<file path="config.mk">
export PLATFORM = asap7
export DESIGN_NAME = prefix_addsub_pipe
export DESIGN_NICKNAME = d
export VERILOG_FILES = /design/src/rtl/prefix_addsub_pipe.sv
export SDC_FILE = /design/constraint.sdc
export NUM_CORES = 1
export LEC_CHECK = 0
export ABC_AREA = 1
export BUFFER_PORTS_ARGS = -buffer_cell BUFx2_ASAP7_75t_R
export CORE_UTILIZATION = 56
export CORNER = TC
export CTS_CLUSTER_DIAMETER = 25
export DETAILED_ROUTE_END_ITERATION = 10
export GPL_ROUTABILITY_DRIVEN = 0
export PLACE_DENSITY = 0.87
export SYNTH_ARGS = -nofsm -noshare
export SYNTH_HDL_FRONTEND = slang
export SYNTH_SLANG_ARGS = --single-unit
</file>
<file path="constraint.sdc">
# times in ps, capacitances in fF
create_clock -name clk -period 330 [get_ports clk]
set_input_delay 66 -clock clk [delete_from_list [all_inputs] [get_ports clk]]
set_output_delay 66 -clock clk [all_outputs]
set_load 5 [all_outputs]
</file>
<file path="src/rtl/prefix_addsub_pipe.sv">
// rtl/prefix_addsub_pipe.sv - pipelined parallel-prefix adder/subtractor with valid/ready flow control
module prefix_addsub_pipe #(
    parameter int WIDTH = 32,
    parameter int TREE  = 0
) (
    input  logic             clk,
    input  logic             rst_n,
    input  logic             in_valid,
    output logic             in_ready,
    input  logic [WIDTH-1:0] a,
    input  logic [WIDTH-1:0] b,
    input  logic             cin,
    input  logic             sub,
    output logic             out_valid,
    input  logic             out_ready,
    output logic [WIDTH-1:0] s,
    output logic             cout,
    output logic             ovf,
    output logic             zero,
    output logic             neg
);

    localparam int L = $clog2(WIDTH);
    localparam int H = (L + 1) / 2;

    logic adv;
    logic v1, v2, v3;

    assign adv       = ~v3 | out_ready;
    assign in_ready  = adv;
    assign out_valid = v3;

    always_ff @(posedge clk or negedge rst_n) begin
        if (!rst_n) begin
            v1 <= 1'b0;
            v2 <= 1'b0;
            v3 <= 1'b0;
        end else if (adv) begin
            v1 <= in_valid;
            v2 <= v1;
            v3 <= v2;
        end
    end

    // Stage 1: operand capture, subtract inversion applied before the register
    logic [WIDTH-1:0] s1_a, s1_bb;
    logic             s1_cin;

    always_ff @(posedge clk) begin
        if (adv) begin
            s1_a   <= a;
            s1_bb  <= sub ? ~b : b;
            s1_cin <= cin;
        end
    end

    logic [WIDTH-1:0] hp, g0;
    assign hp = s1_a ^ s1_bb;
    assign g0 = s1_a & s1_bb;

    logic [WIDTH-1:0] gl  [0:L];
    logic [WIDTH-1:0] pl  [0:L-1];
    logic [WIDTH-1:0] gin [1:L];
    logic [WIDTH-1:0] pin [1:L];

    // Carry-in folded into bit 0's generate so the tree needs only log2(WIDTH) levels
    assign gl[0] = {g0[WIDTH-1:1], g0[0] | (hp[0] & s1_cin)};
    assign pl[0] = hp;

    // Stage 2 registers split the prefix tree roughly in half
    logic [WIDTH-1:0] s2_g, s2_p, s2_hp;
    logic             s2_cin, s2_am, s2_bm;

    always_ff @(posedge clk) begin
        if (adv) begin
            s2_g   <= gl[H];
            s2_p   <= pl[H];
            s2_hp  <= hp;
            s2_cin <= s1_cin;
            s2_am  <= s1_a[WIDTH-1];
            s2_bm  <= s1_bb[WIDTH-1];
        end
    end

    for (genvar lv = 1; lv <= L; lv++) begin : g_lvl
        if (lv == H + 1) begin : g_src_reg
            assign gin[lv] = s2_g;
            assign pin[lv] = s2_p;
        end else begin : g_src_comb
            assign gin[lv] = gl[lv-1];
            assign pin[lv] = pl[lv-1];
        end

        for (genvar i = 0; i < WIDTH; i++) begin : g_bit
            localparam int D   = 1 << (lv - 1);
            localparam int J   = (TREE == 1) ? (i - D) : (((i >> (lv - 1)) << (lv - 1)) - 1);
            localparam bit ACT = (TREE == 1) ? (i >= D) : (((i >> (lv - 1)) & 1) == 1);

            if (ACT) begin : g_cell
                assign gl[lv][i] = gin[lv][i] | (pin[lv][i] & gin[lv][J]);
                if (lv < L) begin : g_p
                    assign pl[lv][i] = pin[lv][i] & pin[lv][J];
                end
            end else begin : g_pass
                assign gl[lv][i] = gin[lv][i];
                if (lv < L) begin : g_p
                    assign pl[lv][i] = pin[lv][i];
                end
            end
        end
    end

    logic [WIDTH-1:0] carry, sum;
    assign carry = {gl[L][WIDTH-2:0], s2_cin};
    assign sum   = s2_hp ^ carry;

    // Stage 3 is reset so outputs read as zero while idle after reset
    always_ff @(posedge clk or negedge rst_n) begin
        if (!rst_n) begin
            s    <= '0;
            cout <= 1'b0;
            ovf  <= 1'b0;
            zero <= 1'b0;
            neg  <= 1'b0;
        end else if (adv) begin
            s    <= sum;
            cout <= gl[L][WIDTH-1];
            ovf  <= (s2_am == s2_bm) && (sum[WIDTH-1] != s2_am);
            zero <= ~|sum;
            neg  <= sum[WIDTH-1];
        end
    end

endmodule

</file>
# [Word-level counts from Yosys, hierarchy flattened]
# Cells that the tools add are included.
[totals] regBits=203 inputBits=70 output_inout_bits=38 wordCells=247
[classes] eq_ne=2 muxes=1 bitwise=224 n_reduce_logical=3
[op_table] operator="$and 1x1->1" n=137
[op_table] operator="$or 1x1->1" n=82
[op_table] operator="$xor 32x32->32" n=2
[op_table] operator="$and 32x32->32" n=1
[op_table] operator="$mux 32" n=1
[op_table] operator="$not 32->32" n=1
[op_table] operator="$reduce_or 32->1" n=1
[op_table] operator="$eq 1x1->1" n=1
[op_table] operator="$logic_and 1x1->1" n=1
[op_table] operator="$logic_not 1->1" n=1
[op_table] operator="$ne 1x1->1" n=1
[op_table] operator="$not 1->1" n=1

# [Depth between registers and ports, before layout]
# Gate-level depths: netlist (run 1).
[logic_depth] ltp_word=9 mapped_depth=9 depth_no_buf=8

# [Worst setup path before layout (run 1)]
# OpenSTA, ideal clock, no wires.
[synth_timing] kind="input-to-output" start="input out_ready" end="output in_ready" arrival_time_ps=224.4 t_required_ps=264.0 setup_slack_ps=39.6 cell_stages=5 cell_sequence="BUFx2 INVx2 NAND2x2 BUFx2 BUFx2"
[synth_between] elab_chain_cells=1
[synth_lines] element="start, declared" line="15" rtl="input logic out_ready,"
[synth_lines] element="$or 1x1->1" line="29" rtl="assign adv = ~v3 | out_ready;"
[synth_lines] element="end, declared" line="9" rtl="output logic in_ready,"
# No other way between the ends.

# [Worst setup path in the final report (run 1)]
[layout_timing] start="register v3, in the netlist out_valid" end="output in_ready"
[layout_between] elab_chain_cells=2
[layout_lines] element="start, declared" line="27" rtl="logic v1, v2, v3;"
[layout_lines] element="start signal, assigned" line="41" rtl="v3 <= v2;"
[layout_lines] element="$not 1->1" line="29"
[layout_lines] element="$or 1x1->1" line="29"
# No other way between the ends.

==> metrics.csv, run 1 <==
metric;value;unit
run status;completed;
Pleak;0.115;µW
M2 routed wirelength after detailed routing;815;µm
Max-slew headroom;0.426;
post-detailed-route via-to-cell ratio;6.52;
buffers added on ports;107;
highest clock rate;3150;MHz
CTS clk-pin slew, worst paths;20;ps
endpoint class of the critical path;primary output;
diodes inserted;0;
number of remaining DRC errors;0;
ratio of cells with drive above 1 in the final layout;0.292;
unrepaired setup endpoints after global routing;false;
area of the die;296;µm²
initial core utilization;0.565;
capture point of the worst reg-to-reg path;s2_p[25];
post-route cell area;151;µm²
FILL cells;1033;
global-route wire length before repair;3620;µm
synthesized area divided by synthesized cell count;0.136;µm²
final critical-path share of the clock period;0.963;
register bit count reported by yosys;191;
leftover overflow at the end of global routing;0;
synthesis warning total;1;
pins over their slew limit;0;
worst path required time;264;ps
Detailed Route Iter0 Violations;222;
maximum number of pins on one net before global-route repair;49;
maximum resistive drop on vdd;0.00795;V
reg2reg start;out_valid;
maximum buffer depth of the clock tree;2;
final critical-path required period;318;ps
routed length on M4;215;µm
post-synthesis cell type count;30;
Setup Viol. Count Final;0;
cell count after synthesis;951;
share of synthesized area occupied by flip-flops and latches;0.455;
Least-Margin Pin Slew;184;ps
number of cells traversed by the worst register-to-register path;7;
total negative slack for setup checks;0;ps
largest fanout on the critical path;20;
Avg WL per Cell;1.75;µm
number of sinks handled by clock tree synthesis;191;
final hold violation count;0;
post-synthesis to final-layout area growth;16.3;%
clock root buffer;BUFx4_ASAP7_75t_R;
number of top-level design ports;108;
Total Routed Length;2190;µm
Total Power;3500;µW
y dimension of the die;17.2;µm
routed wire length on M3;1080;µm
critical path launch point type;flop;
number of nets still failing antenna checks after routing;0;
TritonCTS Buffers;17;
standard cell core area;229;µm²
pre-CTS setup slack;40.1;ps
min-delay worst type;in -> async;
router iterations before antenna repair;4;
category of the most critical setup path;reg -> out;
post-route setup slack;12.3;ps
post-synth design cell area;130;µm²
H-tree depth;4;
Placement Rows;56;
number of global-route vias before repair;7885;
clock latency reported for the late side of the worst-skew pair;91;ps
total cell area at the placement stage;141;µm²
Via Count;8147;
sum of net half-perimeters after detailed placement;1540;µm
post-route clock skew;10.8;ps
data arrival time of the worst path;252;ps
Final Net Count;1194;
die width;17.2;µm
GRT Resource Usage Total;0.0925;
total power divided by cell area;23200;nW/µm²
register-to-register setup slack;35;ps
max-cap viol count;0;
CTS tree;built;
Worst Hold Slack;9.78;ps
[logic make-up (layout without fill, tap and decap cells)]
| logic type | after synthesis | count (layout) | share of synthesized area |
|---|---|---|---|
| and+or+nand+nor | 270 | 270 | 0.185 |
| AOI/OAI and AO/OA | 247 | 247 | 0.184 |
| DFF | 191 | 191 | 0.455 |
| buffers and inverters | 149 | 298 | 0.0617 |
| xor gates and xnor gates | 86 | 86 | 0.106 |
| adders and majority gates | 7 | 7 | 0.00709 |
| other | 1 | 38 | 0.000337 |
[state kept, by name, summed over array words and instances (netlist names), 25 cells and up]
name,count
s1_bb,32
s,31
s1_a,32
s2_p,25
s2_g,32
s2_hp,28
[stage by stage]
stage          utilization  std cells
2_1_floorplan            -        988
3_3_place_gp         0.614       1179
3_5_place_dp         0.614       1179
4_1_cts              0.654       1244
5_1_grt              0.657       1249
6_report             0.657       1249
[where the power goes]
group / internal [µW] / leakage (µW) / switching (µW)
combinational: 718 / 0.0643 / 799
sequential: 1140 / 0.0416 / 212
clock: 370 / 0.00933 / 259
total: 2230 / 0.115 / 1270
[worst max path at each step]
stage | endpoint | start | cells after the start | slack, ps
after floorplan | in_ready | out_ready | 5 | 40
after global placement | in_ready | out_ready | 5 | 42
after detailed placement | in_ready | out_ready | 5 | 40
after CTS | in_ready | out_valid | 4 | 0.9
after global routing | in_ready | out_valid | 4 | 4
final | in_ready | out_valid | 4 | 12
[layout make-up]
cell class,instances,area [µm²],share of cell area
repair buffers,162,13.1,0.0867
clock buffers,25,5.63,0.0373
tie cells,38,1.66,0.0110
clock inverters,7,0.860,0.00571
well taps,112,3.27,0.0217
flip-flops and latches,191,59.0,0.392
inverters,104,4.64,0.0308
multi-input cells,610,62.6,0.415
[cell usage in the layout (no fill, tap or decap), drive strengths merged]
cell type and n:
AND2 19, AND3 9, AO21 171, AO22 2, AO32 11, AOI21 12, AOI22 3, BUF 187
CKINVDC 1, DFFASRHQN 38, DFFHQN 153, INV 110, MAJ 7, NAND2 29, NAND3 4, NOR2 187
NOR3 1, OA21 11, OA211 2, OAI21 34, OAI22 1, OR2 9, OR3 12, TIEHI 38
XNOR2 23, XOR2 63
[Yosys cell counts]
| cell type | number | share of area |
|---|---|---|
| AO22x1_ASAP7_75t_R | 2 | 0.0020 |
| NAND3x1_ASAP7_75t_R | 4 | 0.0049 |
| NAND2x2_ASAP7_75t_R | 1 | 0.0011 |
| INVx3_ASAP7_75t_R | 1 | 0.00056 |
| OR3x1_ASAP7_75t_R | 12 | 0.0081 |
| XNOR2x2_ASAP7_75t_R | 23 | 0.028 |
| AOI22x1_ASAP7_75t_R | 3 | 0.0034 |
| DFFASRHQNx1_ASAP7_75t_R | 38 | 0.11 |
| BUFx3_ASAP7_75t_R | 2 | 0.0013 |
| OR2x2_ASAP7_75t_R | 9 | 0.0061 |
| BUFx6f_ASAP7_75t_R | 1 | 0.0011 |
| AOI21x1_ASAP7_75t_R | 12 | 0.011 |
| INVx1_ASAP7_75t_R | 100 | 0.034 |
| OAI21x1_ASAP7_75t_R | 34 | 0.031 |
| AND3x1_ASAP7_75t_R | 9 | 0.0061 |
| AO21x1_ASAP7_75t_R | 171 | 0.12 |
| NOR3x1_ASAP7_75t_R | 1 | 0.0012 |
| TIEHIx1_ASAP7_75t_R | 1 | 0.00034 |
| OA21x2_ASAP7_75t_R | 11 | 0.0087 |
| AO32x1_ASAP7_75t_R | 11 | 0.0099 |
| XOR2x2_ASAP7_75t_R | 63 | 0.078 |
| NOR2x1_ASAP7_75t_R | 187 | 0.13 |
| MAJx2_ASAP7_75t_R | 7 | 0.0071 |
| BUFx2_ASAP7_75t_R | 42 | 0.024 |
| DFFHQNx1_ASAP7_75t_R | 153 | 0.34 |
| OA211x2_ASAP7_75t_R | 2 | 0.0018 |
| INVx2_ASAP7_75t_R | 3 | 0.0013 |
| AND2x2_ASAP7_75t_R | 19 | 0.013 |
| OAI22x1_ASAP7_75t_R | 1 | 0.0011 |
| NAND2x1_ASAP7_75t_R | 28 | 0.019 |
[what timing repair did]
item,4_1_cts,5_1_grt
hold buffers,30,4
cloned,1,1
setup buffers,2,0
hold endpoints to repair,30,4
resized for setup,2,4
setup endpoints to repair,1,1
pin swaps,1,1
[worst max-delay path, stage by stage (launching register included)]
cell                     delay [ps]
DFFASRHQNx1_ASAP7_75t_R          67
INVx3_ASAP7_75t_R                14
NAND2x2_ASAP7_75t_R              21
BUFx16f_ASAP7_75t_R              28
BUFx12f_ASAP7_75t_R              24
[layer usage]
metal,global-route usage,share of wire,vias to the layer above
M1,-,-,3332
M2,0.213,0.37,4299
M3,0.186,0.50,441
M4,0.0286,0.098,73
M5,0.0260,0.033,2
M6,0,0,0
M7,0,0,-
Note: power is estimated with default switching activity, not from simulation.
==> run 2: changes to the inputs <==
ABC_AREA = 0   (was 1)
==> metrics.csv, run 2 <==
metric;value;unit
final core area utilization;0.660;
initial core utilization;0.572;
largest cells by area after synthesis;DFFHQNx1_ASAP7_75t_R (35%), DFFASRHQNx1_ASAP7_75t_R (11%), XOR2x2_ASAP7_75t_R (9.7%), OA21x2_ASAP7_75t_R (6.4%), AO21x1_ASAP7_75t_R (6.3%);
y dimension of the die;17.1;µm
most common library cells after synthesis;DFFHQNx1_ASAP7_75t_R (153), AO21x1_ASAP7_75t_R (92), NOR2x1_ASAP7_75t_R (83);
number of global-route vias before repair;7380;
router iterations before antenna repair;4;
number of remaining DRC errors;0;
number of cells traversed by the worst register-to-register path;6;
number of sinks handled by clock tree synthesis;191;
synthesized area divided by synthesized cell count;0.147;µm²
Pleak;0.114;µW
min-delay worst type;in -> async;
maximum number of pins on one net before global-route repair;96;
routed wire length on M3;1020;µm
Post-synth top flop;DFFHQNx1_ASAP7_75t_R;
post-route cell area;148;µm²
category of the most critical setup path;reg -> out;
capture point of the worst reg-to-reg path;zero;
number of nets still failing antenna checks after routing;0;
total power divided by cell area;21500;nW/µm²
H-tree depth;4;
pins over their slew limit;0;
FILL cells;1054;
Least-Margin Pin Slew;182;ps
diodes inserted;0;
area of the die;294;µm²
post-route clock skew;6.88;ps
category of cells accounting for the largest share of critical-path delay;flip-flops;
sum of net half-perimeters after detailed placement;1570;µm
final critical-path required period;314;ps
max-cap viol count;0;
share of synthesized area occupied by flip-flops and latches;0.459;
highest clock rate;3190;MHz
global-route wire length before repair;3500;µm
biggest cell delay along the critical path;71;ps
Slowest-stage cell, CP;DFFASRHQNx1_ASAP7_75t_R;
Final Net Count;1112;
maximum buffer depth of the clock tree;2;
M2 routed wirelength after detailed routing;863;µm
CTS tree;built;
worst path required time;264;ps
Total Power;3180;µW
Total Routed Length;2140;µm
register bit count reported by yosys;191;
cell count after synthesis;876;
post-synthesis cell type count;34;
synthesis warning total;1;
reg2reg start;s2_p[15];
post-synthesis to final-layout area growth;15.2;%
post-synth design cell area;129;µm²
ratio of cells with drive above 1 in the final layout;0.423;
clock latency reported for the late side of the worst-skew pair;88;ps
Buf+Inv Stages, Crit Path;3;
total negative slack for setup checks;0;ps
Setup Viol. Count Final;0;
most repeated cell in the gate-level netlist after synthesis;DFFHQNx1_ASAP7_75t_R;
top cell type by total area after synthesis;DFFHQNx1_ASAP7_75t_R;
Via Count;7843;
most common cell after layout, fill and taps aside;DFFHQNx1_ASAP7_75t_R;
clock root buffer;BUFx4_ASAP7_75t_R;
die width;17.1;µm
unrepaired setup endpoints after global routing;false;
critical path launch point type;flop;
final hold violation count;0;
largest fanout on the critical path;12;
data arrival time of the worst path;248;ps
routed length on M4;165;µm
register-to-register setup slack;32;ps
number of top-level design ports;108;
GRT Resource Usage Total;0.0897;
standard cell core area;225;µm²
maximum resistive drop on vdd;0.00681;V
share of flip-flops with an asynchronous set or reset;0.199;
run status;completed;
TritonCTS Buffers;17;
Detailed Route Iter0 Violations;163;
CTS clk-pin slew, worst paths;20;ps
leftover overflow at the end of global routing;0;
endpoint class of the critical path;primary output;
top-area cell type share of the netlist area;0.347;
buffers added on ports;107;
final critical-path share of the clock period;0.951;
biggest registers after layout;s1_a (32), s1_bb (32), s2_g (32);
Avg WL per Cell;1.84;µm
most frequent cells in the layout;DFFHQNx1_ASAP7_75t_R (153), BUFx2_ASAP7_75t_R (141), AO21x1_ASAP7_75t_R (92);
Placement Rows;55;
Max-slew headroom;0.431;
cells along the critical path;NOR2x2 > INVx4 > BUFx6f > BUFx2;
post-detailed-route via-to-cell ratio;6.73;
total cell area at the placement stage;139;µm²
-- run 2: report_power, final --
part | switching (µW) | internal, µW
Clock | 280 | 261
Sequential | 210 | 1100
Combinational | 637 | 694
Total | 1130 | 2060
-- run 2: cells by family (layout without fill, tap and decap cells) --
family / after synthesis / count (layout) / synth area share
XOR/XNOR: 96 / 96 / 0.120
adder cells (fa/ha/maj): 20 / 20 / 0.0204
AND/OR/NAND/NOR: 231 / 231 / 0.162
flip-flops: 191 / 191 / 0.459
other: 1 / 38 / 0.000340
AO/OA/AOI/OAI: 236 / 236 / 0.192
buffers and inverters: 101 / 243 / 0.0464
-- run 2: metal layers --
| layer | up-vias | part of all wire | GRT usage |
|---|---|---|---|
| M2 | 4204 | 0.40 | 0.211 |
| M6 | 0 | 0 | 0 |
| M4 | 81 | 0.077 | 0.0236 |
| M5 | 0 | 0.042 | 0.0319 |
| M7 | - | 0 | 0 |
| M3 | 386 | 0.48 | 0.174 |
| M1 | 3172 | - | - |
-- run 2: repair_timing --
action / in CTS / in global routing
setup buffers: 1 / 1
hold endpoints to repair: 31 / 3
gates resized for setup: 1 / 0
endpoints found under the setup margin: 1 / 1
hold buffers: 31 / 3
pin swaps: 0 / 1
-- run 2: worst max-delay path by stage --
stage	from	end	slack (ps)	cells past startpoint
final	out_valid	in_ready	16	4
after global routing	out_valid	in_ready	5	4
after CTS	out_valid	in_ready	7	4
after detailed placement	s2_g[15]	zero	35	6
after global placement	s2_p[15]	zero	42	6
after floorplan	out_valid	in_ready	39	4
-- run 2: cell type report --
type                       count  area (µm²)  share of cell area
tie                           38        1.66              0.0112
multi-input combinational    583        63.6               0.429
inverter                      53        2.36              0.0159
clock buffer                  19        3.75              0.0253
timing repair buffer         158        12.3              0.0830
clock inverter                13        2.26              0.0153
sequential                   191        59.0               0.399
tap                          110        3.21              0.0217
-- run 2: stage by stage --
stage | setup slack, ps | hold slack [ps] | std cells
2_1_floorplan | 39.3 | 44.8 | 913
6_report | 16.1 | 5.36 | 1165
3_5_place_dp | 34.6 | 52.2 | 1097
4_1_cts | 7.02 | 0.0172 | 1161
5_1_grt | 4.86 | 7.11 | 1165
3_3_place_gp | 42.5 | 51.6 | 1097
